==> config.mk <==
export PLATFORM = asap7
export DESIGN_NAME = obuf_drain_flat
export DESIGN_NICKNAME = d
export VERILOG_FILES = /design/src/rtl/obuf_drain_if.sv /design/src/rtl/obuf_drain.sv /design/src/flat_wrapper.sv
export SDC_FILE = /design/constraint.sdc
export NUM_CORES = 1
export LEC_CHECK = 0
export BUFFER_PORTS_ARGS = -buffer_cell BUFx2_ASAP7_75t_R
export CORE_MARGIN = 1.2
export CORE_UTILIZATION = 48
export CORNER = BC
export DETAILED_ROUTE_END_ITERATION = 10
export GPL_TIMING_DRIVEN = 0
export PLACE_DENSITY = 0.69
export SYNTH_ARGS = -nofsm -noshare
export SYNTH_HDL_FRONTEND = slang
export SYNTH_SLANG_ARGS = --single-unit
==> constraint.sdc <==
# times in ps, capacitances in fF
create_clock -name clk -period 500 [get_ports clk]
set_input_delay 100 -clock clk [delete_from_list [all_inputs] [get_ports clk]]
set_output_delay 100 -clock clk [all_outputs]
set_load 10 [all_outputs]
==> src/rtl/obuf_drain_if.sv <==
`default_nettype none
`timescale 1ns/1ps
// ============================================================================
// Module   : obuf_drain_if
// Brief    : Output-buffer read port plus valid/ready stream toward DDR write.
// Revision : 1.0 - initial release
// ============================================================================
interface obuf_drain_if #(
    parameter int MEM_ADDR_WIDTH = 11,
    parameter int MEM_DATA_WIDTH = 64
);
    logic                      obuf_read_req;
    logic [MEM_ADDR_WIDTH-1:0] obuf_read_addr;
    logic [MEM_DATA_WIDTH-1:0] obuf_read_data;
    logic                      m_valid;
    logic                      m_ready;
    logic [MEM_DATA_WIDTH-1:0] m_data;
    logic                      m_last;

    modport master (
        output obuf_read_req,
        output obuf_read_addr,
        input  obuf_read_data,
        output m_valid,
        input  m_ready,
        output m_data,
        output m_last
    );

    modport slave (
        input  obuf_read_req,
        input  obuf_read_addr,
        output obuf_read_data,
        input  m_valid,
        output m_ready,
        input  m_data,
        input  m_last
    );
endinterface
`default_nettype wire

==> src/rtl/obuf_drain.sv <==
`default_nettype none
`timescale 1ns/1ps
// ============================================================================
// Module   : obuf_drain
// Brief    : Walks an output-buffer address range, reads each word and streams
//            it out through a credit-managed return FIFO.
// Revision : 1.0 - initial release
// ============================================================================
module obuf_drain #(
    parameter int MEM_ADDR_WIDTH = 11,
    parameter int MEM_DATA_WIDTH = 64,
    parameter int LEN_W          = 16,
    parameter int FIFO_DEPTH     = 4,
    parameter int RD_LATENCY     = 1
) (
    input  logic                      clk,
    input  logic                      reset,
    input  logic                      start,
    input  logic [MEM_ADDR_WIDTH-1:0] base_addr,
    input  logic [LEN_W-1:0]          num_words,
    output logic                      busy,
    output logic                      done,
    obuf_drain_if.master              bus
);

    localparam int PTR_W = $clog2(FIFO_DEPTH);
    localparam int CNT_W = PTR_W + 2;

    localparam logic [1:0] c_IDLE  = 2'd0;
    localparam logic [1:0] c_READ  = 2'd1;
    localparam logic [1:0] c_DRAIN = 2'd2;
    localparam logic [1:0] c_DONE  = 2'd3;

    localparam logic [MEM_ADDR_WIDTH-1:0] c_ADDR_ONE = MEM_ADDR_WIDTH'(1);
    localparam logic [LEN_W-1:0]          c_LEN_ONE  = LEN_W'(1);
    localparam logic [CNT_W-1:0]          c_DEPTH    = CNT_W'(FIFO_DEPTH);

    logic [1:0]                r_state;
    logic [MEM_ADDR_WIDTH-1:0] r_addr_q;
    logic [LEN_W-1:0]          r_issue_cnt;
    logic [LEN_W-1:0]          r_accept_cnt;
    logic                      r_busy;
    logic                      r_done;
    logic                      r_req;
    logic [MEM_ADDR_WIDTH-1:0] r_rd_addr;
    logic [RD_LATENCY-1:0]     r_ret_pipe;
    logic [CNT_W-1:0]          r_inflight;
    logic [PTR_W:0]            r_wr_ptr;
    logic [PTR_W:0]            r_rd_ptr;
    logic [MEM_DATA_WIDTH-1:0] r_mem [FIFO_DEPTH];

    logic [PTR_W:0]            w_occ;
    logic                      w_empty;
    logic                      w_m_valid;
    logic                      w_push;
    logic                      w_pop;
    logic [CNT_W-1:0]          w_occ_next;
    logic [CNT_W-1:0]          w_infl_after;
    logic                      w_credit;
    logic                      w_start_issue;
    logic                      w_read_issue;
    logic                      w_issue;

    assign w_occ     = r_wr_ptr - r_rd_ptr;
    assign w_empty   = (w_occ == '0);
    assign w_m_valid = (r_state != c_IDLE) && !w_empty;
    assign w_push    = r_ret_pipe[RD_LATENCY-1];
    assign w_pop     = w_m_valid && bus.m_ready;

    // Credit counts every read already issued plus the one about to be issued,
    // so a returning word always finds a free FIFO slot.
    assign w_occ_next   = {1'b0, w_occ} + {{(CNT_W-1){1'b0}}, w_push}
                                        - {{(CNT_W-1){1'b0}}, w_pop};
    assign w_infl_after = r_inflight - {{(CNT_W-1){1'b0}}, w_push};
    assign w_credit     = (w_occ_next + w_infl_after) < c_DEPTH;

    assign w_start_issue = (r_state == c_IDLE) && start && (num_words != '0);
    assign w_read_issue  = (r_state == c_READ) && (r_issue_cnt != '0) && w_credit;
    assign w_issue       = w_start_issue || w_read_issue;

    always_ff @(posedge clk) begin
        if (reset) begin
            r_state      <= c_IDLE;
            r_addr_q     <= '0;
            r_issue_cnt  <= '0;
            r_accept_cnt <= '0;
            r_busy       <= 1'b0;
            r_done       <= 1'b0;
            r_req        <= 1'b0;
            r_rd_addr    <= '0;
        end else begin
            r_req  <= w_issue;
            r_done <= 1'b0;
            if (w_pop) begin
                r_accept_cnt <= r_accept_cnt - c_LEN_ONE;
            end
            case (r_state)
                c_IDLE: begin
                    if (start) begin
                        r_busy       <= 1'b1;
                        r_accept_cnt <= num_words;
                        if (num_words == '0) begin
                            r_issue_cnt <= '0;
                            r_state     <= c_DRAIN;
                        end else begin
                            // First read goes out with busy so it lands at T+1.
                            r_rd_addr   <= base_addr;
                            r_addr_q    <= base_addr + c_ADDR_ONE;
                            r_issue_cnt <= num_words - c_LEN_ONE;
                            r_state     <= (num_words == c_LEN_ONE) ? c_DRAIN : c_READ;
                        end
                    end
                end
                c_READ: begin
                    if (w_read_issue) begin
                        r_rd_addr   <= r_addr_q;
                        r_addr_q    <= r_addr_q + c_ADDR_ONE;
                        r_issue_cnt <= r_issue_cnt - c_LEN_ONE;
                        if (r_issue_cnt == c_LEN_ONE) begin
                            r_state <= c_DRAIN;
                        end
                    end
                end
                c_DRAIN: begin
                    if ((r_accept_cnt == '0) || (w_pop && (r_accept_cnt == c_LEN_ONE))) begin
                        r_state <= c_DONE;
                        r_done  <= 1'b1;
                        r_busy  <= 1'b0;
                    end
                end
                c_DONE: begin
                    r_state <= c_IDLE;
                end
                default: begin
                    r_state <= c_IDLE;
                end
            endcase
        end
    end

    // Return-valid pipeline mirrors the memory latency; reset drops any read in flight.
    generate
        if (RD_LATENCY == 1) begin : g_ret_lat1
            always_ff @(posedge clk) begin
                if (reset) begin
                    r_ret_pipe <= '0;
                end else begin
                    r_ret_pipe <= r_req;
                end
            end
        end else begin : g_ret_latn
            always_ff @(posedge clk) begin
                if (reset) begin
                    r_ret_pipe <= '0;
                end else begin
                    r_ret_pipe <= {r_ret_pipe[RD_LATENCY-2:0], r_req};
                end
            end
        end
    endgenerate

    always_ff @(posedge clk) begin
        if (reset) begin
            r_inflight <= '0;
            r_wr_ptr   <= '0;
            r_rd_ptr   <= '0;
        end else begin
            r_inflight <= r_inflight + {{(CNT_W-1){1'b0}}, w_issue}
                                     - {{(CNT_W-1){1'b0}}, w_push};
            if (w_push) begin
                r_wr_ptr <= r_wr_ptr + 1'b1;
            end
            if (w_pop) begin
                r_rd_ptr <= r_rd_ptr + 1'b1;
            end
        end
    end

    always_ff @(posedge clk) begin
        if (w_push) begin
            r_mem[r_wr_ptr[PTR_W-1:0]] <= bus.obuf_read_data;
        end
    end

    assign busy               = r_busy;
    assign done               = r_done;
    assign bus.obuf_read_req  = r_req;
    assign bus.obuf_read_addr = r_rd_addr;
    assign bus.m_valid        = w_m_valid;
    assign bus.m_data         = w_m_valid ? r_mem[r_rd_ptr[PTR_W-1:0]] : '0;
    assign bus.m_last         = w_m_valid && (r_accept_cnt == c_LEN_ONE);

endmodule
`default_nettype wire

==> src/flat_wrapper.sv <==
// flat-port wrapper written by rule: the top's interface ports become plain ports
module obuf_drain_flat 
#(
    parameter int MEM_ADDR_WIDTH = 11,
    parameter int MEM_DATA_WIDTH = 64,
    parameter int LEN_W          = 16,
    parameter int FIFO_DEPTH     = 4,
    parameter int RD_LATENCY     = 1
)
  (clk, reset, start, base_addr, num_words, busy, done, bus_obuf_read_req, bus_obuf_read_addr, bus_obuf_read_data, bus_m_valid, bus_m_ready, bus_m_data, bus_m_last);
  obuf_drain_if #(.MEM_ADDR_WIDTH(MEM_ADDR_WIDTH), .MEM_DATA_WIDTH(MEM_DATA_WIDTH)) bus_i ();
  input  logic clk;
  input  logic reset;
  input  logic start;
  input  logic [MEM_ADDR_WIDTH-1:0] base_addr;
  input  logic [LEN_W-1:0] num_words;
  output logic busy;
  output logic done;
  output wire logic [$bits(bus_i.obuf_read_req)-1:0] bus_obuf_read_req;
  output wire logic [$bits(bus_i.obuf_read_addr)-1:0] bus_obuf_read_addr;
  input wire logic [$bits(bus_i.obuf_read_data)-1:0] bus_obuf_read_data;
  output wire logic [$bits(bus_i.m_valid)-1:0] bus_m_valid;
  input wire logic [$bits(bus_i.m_ready)-1:0] bus_m_ready;
  output wire logic [$bits(bus_i.m_data)-1:0] bus_m_data;
  output wire logic [$bits(bus_i.m_last)-1:0] bus_m_last;
  assign bus_obuf_read_req = bus_i.obuf_read_req;
  assign bus_obuf_read_addr = bus_i.obuf_read_addr;
  assign bus_i.obuf_read_data = bus_obuf_read_data;
  assign bus_m_valid = bus_i.m_valid;
  assign bus_i.m_ready = bus_m_ready;
  assign bus_m_data = bus_i.m_data;
  assign bus_m_last = bus_i.m_last;
  obuf_drain #(.MEM_ADDR_WIDTH(MEM_ADDR_WIDTH), .MEM_DATA_WIDTH(MEM_DATA_WIDTH), .LEN_W(LEN_W), .FIFO_DEPTH(FIFO_DEPTH), .RD_LATENCY(RD_LATENCY)) u_core (.clk(clk), .reset(reset), .start(start), .base_addr(base_addr), .num_words(num_words), .busy(busy), .done(done), .bus(bus_i));
endmodule
==> results.py, run 1 <==
metrics = {
    "run_status": {
        "status": "completed",
    },
    "cts": {
        "numCtsBuffers": 19,
        "cts_hold_buffers": 0,
        "cts_tree": "built",
        "post-cts-setup-buffer-count": 0,
        "clk_latency_ps": 70,
        "cts_resized": 0,
        "clockBufferDepth": 3,
        "cts_root_buf": "BUFx8",
        "clkSlewWorstSetupHoldPaths_ps": 14,
        "numClockSinks": 328,
        "ctsHtreeMaxLevel": 1,
    },
    "sta": {
        "final-max-slew-violation-count": 0,
        "skew_ps": 7.51,
        "max_slew_margin_pct": 64.7,
        "setup_viol": 0,
        "max_freq_mhz": 2100,
        "final.setup.tns_ps": 0,
        "worst_pin_slew_ps": 113,
        "hold_viol_final": 0,
        "rsz0062_at_grt": "false",
        "whs_ps": 41.4,
        "fin_crit_sh_pct": 95.1,
        "period_needed_ps": 476,
    },
    "routing": {
        "final_antenna_net_count": 0,
        "totalWireLength_mm": 5.20,
        "m2_length_mm": 2.06,
        "first_pass_iters": 4,
        "wl_m3_mm": 2.47,
        "vias_per_cell": 7.50,
        "drc": 0,
        "wl_m4_um": 490,
        "routed-via-count": 16875,
        "routedWlPerCell_um": 2.31,
        "drt-initial-drc-count": 311,
    },
    "yosys": {
        "synth.net_count": 1981,
        "ys_ff_latch": 328,
        "syn_area_per_cell_um2": 0.125,
        "ys.flop_type": "DFFHQNx1",
        "synthCells": 1884,
        "synth_area_um2": 236,
        "synth_top_area_cell": "DFFHQNx1",
        "synth_top_cells_by_area": "DFFHQNx1, AO21x1, NOR2x1",
        "async_reset_ff_share_pct": 0,
        "synth_warnings": 1,
        "ys_seq_area_share_pct": 40.6,
        "ys_types": 38,
        "synth_top_area_share_pct": 40.6,
    },
    "setup_path": {
        "end_kind": "flip-flop",
        "criticalPathCategory": "reg -> reg",
        "critPathSlowestCell": "FAx1",
        "arrival_ps": 532,
        "slowest_delay_ps": 86,
        "path_cells": "INVx1 -> NAND2x1 -> FAx1 -> MAJx2 -> OR2x2 -> OA211x2 -> BUFx6f -> XNOR2x1 -> AO221x1 -> AO32x1 -> BUFx6f -> BUFx6f -> NAND2x1 -> FAx1 -> XNOR2x2 -> XNOR2x2 -> AND2x2",
        "crit_fanout": 10,
        "path_common_cell": "BUFx6f",
        "crit_required_ps": 557,
        "startpoint_type": "flip-flop",
    },
    "placement": {
        "gp_congestion": 0.555,
        "portBuffers": 174,
        "dpl.hpwl_mm": 3.80,
        "place_area_um2": 253,
    },
    "layout": {
        "fillers": 2520,
        "multi_input_area_um2": 122,
        "final_cell_mix": "DFFHQNx1, BUFx2, AO21x1, NOR2x1, INVx1",
        "regArea_um2": 95.6,
        "area.growth.synth_to_final_pct": 10.8,
        "diodes": 0,
        "fin_area_um2": 261,
        "drive_gt1_share_pct": 32.6,
        "final_nets": 2176,
        "final_common_cell": "DFFHQNx1",
    },
    "grt": {
        "grt_first_pass_wirelength_mm": 7.97,
        "grt_pass1_vias": 15315,
        "grt_max_degree": 25,
        "grtUsageTotal_pct": 9.99,
        "grt_overflow": 0,
    },
    "die": {
        "die_h_um": 24.6,
        "core_um2": 483,
        "initial_utilization_pct": 48.8,
        "dieArea_um2": 603,
        "io-pin-count": 175,
        "die_w_um": 24.6,
        "rows": 81,
    },
    "power": {
        "p_switching_w": 0.00103,
        "comb_power_share_pct": 31.4,
        "p_seq_share_pct": 46.3,
        "powerDensity_mw_per_mm2": 13300,
        "pwr-share-clk_pct": 22.3,
        "switching_share_pct": 29.7,
        "vdd_drop_max_mv": 8.35,
        "p_int_w": 0.00244,
        "power_w": 0.00347,
        "leakagePower_nw": 173,
    },
    "job": {
        "drv_cap": 0,
    },
    "hold_path": {
        "worstHoldPathType": "reg -> reg",
    },
}
[metal layers]
layer	vias to the layer above	part of all wire [%]	global-route usage, %
M7	-	0	0
M6	0	0	0
M5	0	3.4	2.39
M4	128	9.4	1.73
M3	975	47	20.2
M2	9115	40	24.3
M1	6657	-	-
[final timing paths]
| kind | start | endpoint | slack [ps] | depth (start not counted) |
|---|---|---|---|---|
| worst max-delay path | u_core.r_rd_ptr[0] | u_core.r_inflight[2] | 24 | 17 |
| worst min-delay path | u_core.bus.obuf_read_addr[10] | u_core.bus.obuf_read_addr[10] | 41 | 1 |
| worst max register to register | u_core.r_rd_ptr[0] | u_core.r_inflight[2] | 24 | 17 |
| worst min register to register | u_core.bus.obuf_read_addr[10] | u_core.bus.obuf_read_addr[10] | 41 | 1 |
[flip-flops by register name, summed over array words and instances, names as in the netlist, named ones only]
name                       flops
u_core.r_addr_q               11
u_core.bus.obuf_read_req       1
u_core.r_inflight              4
u_core.r_issue_cnt            16
u_core.done                    1
u_core.r_mem                 256
u_core.r_wr_ptr                3
u_core.r_state                 2
u_core.r_accept_cnt           16
u_core.r_rd_ptr                3
u_core.bus.obuf_read_addr     11
u_core.busy                    1
u_core.r_ret_pipe              1
[per-stage QoR]
step / util, % / setup WS, ps / std cells
after floorplan: - / 58.7 / 1884
after global placement: 52.4 / 28.2 / 2220
after detailed placement: 52.4 / 27.0 / 2220
after CTS: 54.0 / 27.6 / 2251
after global routing: 54.0 / 14.1 / 2251
final: 54.0 / 24.5 / 2251
[area by class of cell]
class,count,share of cell area [%]
Buffer,137,3.99
Clock buffer,27,2.83
Clock inverter,4,0.235
Sequential cell,328,36.6
Timing Repair Buffer,174,4.86
Inverter,181,3.03
Multi-Input combinational cell,1238,46.6
Tap cell,162,1.81
[logic make-up after synthesis]
family / synth area share [%]
flops: 40.6
buf+inv: 7.79
simple gates: 22.7
fa+ha+maj: 0.229
xor+xnor: 2.74
compound gates: 26.0
[synth_stat cells, drive strengths merged (3+ instances only)]
library cell	n
XOR2	5
OAI21	13
AO21	284
AND2	40
OR4	5
AOI221	4
BUF	137
OA21	90
NAND2	177
DFFHQN	328
INV	181
AND4	13
OR3	14
AND3	57
NOR2	270
AOI21	23
AOI211	4
AO221	11
NOR3	5
OA211	151
AND5	3
XNOR2	35
AO32	8
OR2	13
[power groups by stage]
stage	logic (W)	clock network (W)	registers [W]
2_1_floorplan	0.000965	0	0.00163
3_3_place_gp	0.00108	0	0.00164
3_5_place_dp	0.00108	0	0.00164
4_1_cts	0.00109	0.000784	0.00161
5_1_grt	0.00114	0.000808	0.00162
6_report	0.00109	0.000775	0.00161
[worst max-delay path, delay by kind of cell (launching register included)]
| kind | cells | cell delay [ps] |
|---|---|---|
| AOI/OAI and AO/OA | 3 | 86 |
| DFF | 1 | 50 |
| adders and majority gates | 3 | 142 |
| xor gates and xnor gates | 3 | 59 |
| buffers and inverters | 4 | 66 |
| and+or+nand+nor | 4 | 58 |
Note: power is estimated with default switching activity, not from simulation.
==> run 2: changes to the inputs <==
Settings changed: PLACE_DENSITY 0.69 to 0.71, SLEW_MARGIN set to 40.
Clock period 500 ps to 400 ps, I/O delays scaled along.
==> run 2 against run 1 <==
  * First-iteration DRC count up 25%
  * Total power is 27% higher
  * Clock power grew 29%
  * Clock skew shrank 1.3 ps
  * Sequential share of layout area fell by 0.43 points
==> results.py, run 2 (synthesis gave the netlist of run 1 again) <==
metrics = {
    "routing": {
        "totalWireLength_mm": 5.22,
        "wl_m4_um": 471,
        "routedWlPerCell_um": 2.30,
        "routed-via-count": 17019,
        "m2_length_mm": 2.03,
        "wl_m3_mm": 2.56,
        "drt-initial-drc-count": 390,
        "drc": 0,
        "vias_per_cell": 7.49,
        "first_pass_iters": 4,
        "final_antenna_net_count": 0,
    },
    "layout": {
        "area.growth.synth_to_final_pct": 12.1,
        "final_common_cell": "DFFHQNx1",
        "diodes": 0,
        "drive_gt1_share_pct": 33.5,
        "utilization_pct": 54.7,
        "largest_reg_flops": 256,
        "final_nets": 2196,
        "final_cell_mix": "DFFHQNx1, AO21x1, NOR2x1, BUFx2, INVx1",
    },
    "sta": {
        "max_freq_mhz": 2570,
        "max_slew_margin_pct": 78.0,
        "rsz0062_at_grt": "false",
        "setup_viol": 0,
        "worst_pin_slew_ps": 70.4,
        "whs_ps": 27.1,
        "final-max-slew-violation-count": 0,
        "hold_viol_final": 0,
        "skew_ps": 6.21,
        "period_needed_ps": 390,
        "fin_crit_sh_pct": 97.4,
    },
    "die": {
        "io-pin-count": 175,
        "die_w_um": 24.6,
        "rows": 81,
        "core_um2": 483,
        "die_h_um": 24.6,
        "initial_utilization_pct": 48.8,
        "dieArea_um2": 603,
    },
    "power": {
        "power_w": 0.00440,
        "powerDensity_mw_per_mm2": 16700,
        "vdd_drop_max_mv": 9.26,
        "leakagePower_nw": 178,
    },
    "grt": {
        "grtUsageTotal_pct": 9.92,
        "grt_pass1_vias": 15312,
        "grt_max_degree": 26,
        "grt_overflow": 0,
        "grt_first_pass_wirelength_mm": 7.95,
    },
    "job": {
        "drv_cap": 0,
    },
    "cts": {
        "cts_root_buf": "BUFx8",
        "ctsHtreeMaxLevel": 1,
        "clk_latency_ps": 67,
        "clkSlewWorstSetupHoldPaths_ps": 21,
        "clockBufferDepth": 3,
        "cts_hold_buffers": 0,
        "cts_tree": "built",
        "numCtsBuffers": 18,
        "numClockSinks": 328,
    },
    "setup_path": {
        "arrival_ps": 445,
        "startpoint_type": "flip-flop",
        "critPathSlowestCell": "DFFHQNx2",
        "path_cells": "INVx2 -> NAND2x2 -> FAx1 -> XNOR2x2 -> XNOR2x2 -> OA21x2 -> AND3x1 -> OA211x2 -> BUFx6f -> XNOR2x1 -> AO221x1 -> AO32x1 -> BUFx6f -> NAND2x2 -> FAx1 -> XNOR2x2 -> XNOR2x2 -> AND2x2",
        "slowest_delay_ps": 45,
        "end_kind": "flip-flop",
        "crit_required_ps": 455,
        "criticalPathCategory": "reg -> reg",
        "path_common_cell": "XNOR2x2",
        "path_buf_inv": 3,
        "crit_fanout": 5,
        "cp_top_family": "XOR/XNOR gates",
    },
    "placement": {
        "dpl.hpwl_mm": 3.79,
        "gp_congestion": 0.561,
        "portBuffers": 174,
    },
    "run_status": {
        "status": "completed",
    },
    "hold_path": {
        "worstHoldPathType": "in -> reg",
    },
}
[run 2: cell count changes in the layout (fill, tap and decap cells not counted), sizes merged]
cell | previous run | this run
BUF | 338 | 360
CKINVDC | 1 | 0
INV | 184 | 185
[run 2: worst paths after layout]
check / startpoint / to / slack [ps] / depth (start not counted)
max: u_core.r_rd_ptr[0] / u_core.r_inflight[2] / 10 / 18
min: bus_obuf_read_data[44] / u_core.r_mem[3][44] / 27 / 2
max reg2reg: u_core.r_rd_ptr[0] / u_core.r_inflight[2] / 10 / 18
min reg2reg: u_core.bus.obuf_read_req / u_core.r_ret_pipe / 37 / 1
[run 2: power by group]
part	switching [W]	total (W)	internal [W]
sequential	0.000249	0.00201	0.00176
clock	0.000443	0.000997	0.000554
combinational	0.000609	0.00139	0.000780
[run 2: routing by layer]
layer	GRT usage [%]	share of wire (%)	up-vias
M2	23.7	39	9280
M5	2.14	3.0	0
M4	1.66	9.0	128
M7	0	0	-
M1	-	-	6699
M6	0	0	0
M3	20.6	49	912
[run 2: worst reg2reg max path, stage by stage, from the launching register on]
cell,delay (ps)
DFFHQNx2,45
INVx2,11
NAND2x2,8
FAx1,17
XNOR2x2,29
XNOR2x2,24
OA21x2,22
AND3x1,19
OA211x2,20
BUFx6f,14
XNOR2x1,17
AO221x1,26
AO32x1,23
BUFx6f,15
NAND2x2,7
FAx1,17
XNOR2x2,30
XNOR2x2,20
AND2x2,14
[run 2: area by class of cell]
type,instances,area [um2]
Sequential cell,328,95.7
Inverter,181,7.95
Clock inverter,4,0.350
Fill cell,2513,219
Tap cell,162,4.72
Multi-Input combinational cell,1238,122
Buffer,136,10.6
Timing Repair Buffer,196,15.3
Clock buffer,28,7.77
[run 2: through the flow]
stage	area (um2)	instances	setup TNS, ps	setup WS (ps)
4_1_cts	263	2263	-8.02	-1.66
2_1_floorplan	236	1884	-38.3	-34.1
5_1_grt	264	2273	0	2.04
6_report	264	2273	0	10.5
3_5_place_dp	253	2220	-287	-70.2
3_3_place_gp	253	2220	-179	-63.2
[run 2: timing repair]
| action | CTS | global route |
|---|---|---|
| endpoints found under the setup margin | 96 | 40 |
| resized for setup | 48 | 17 |
| cloned | 0 | 4 |
| setup buffers | 12 | 6 |
| pin swaps | 9 | 2 |
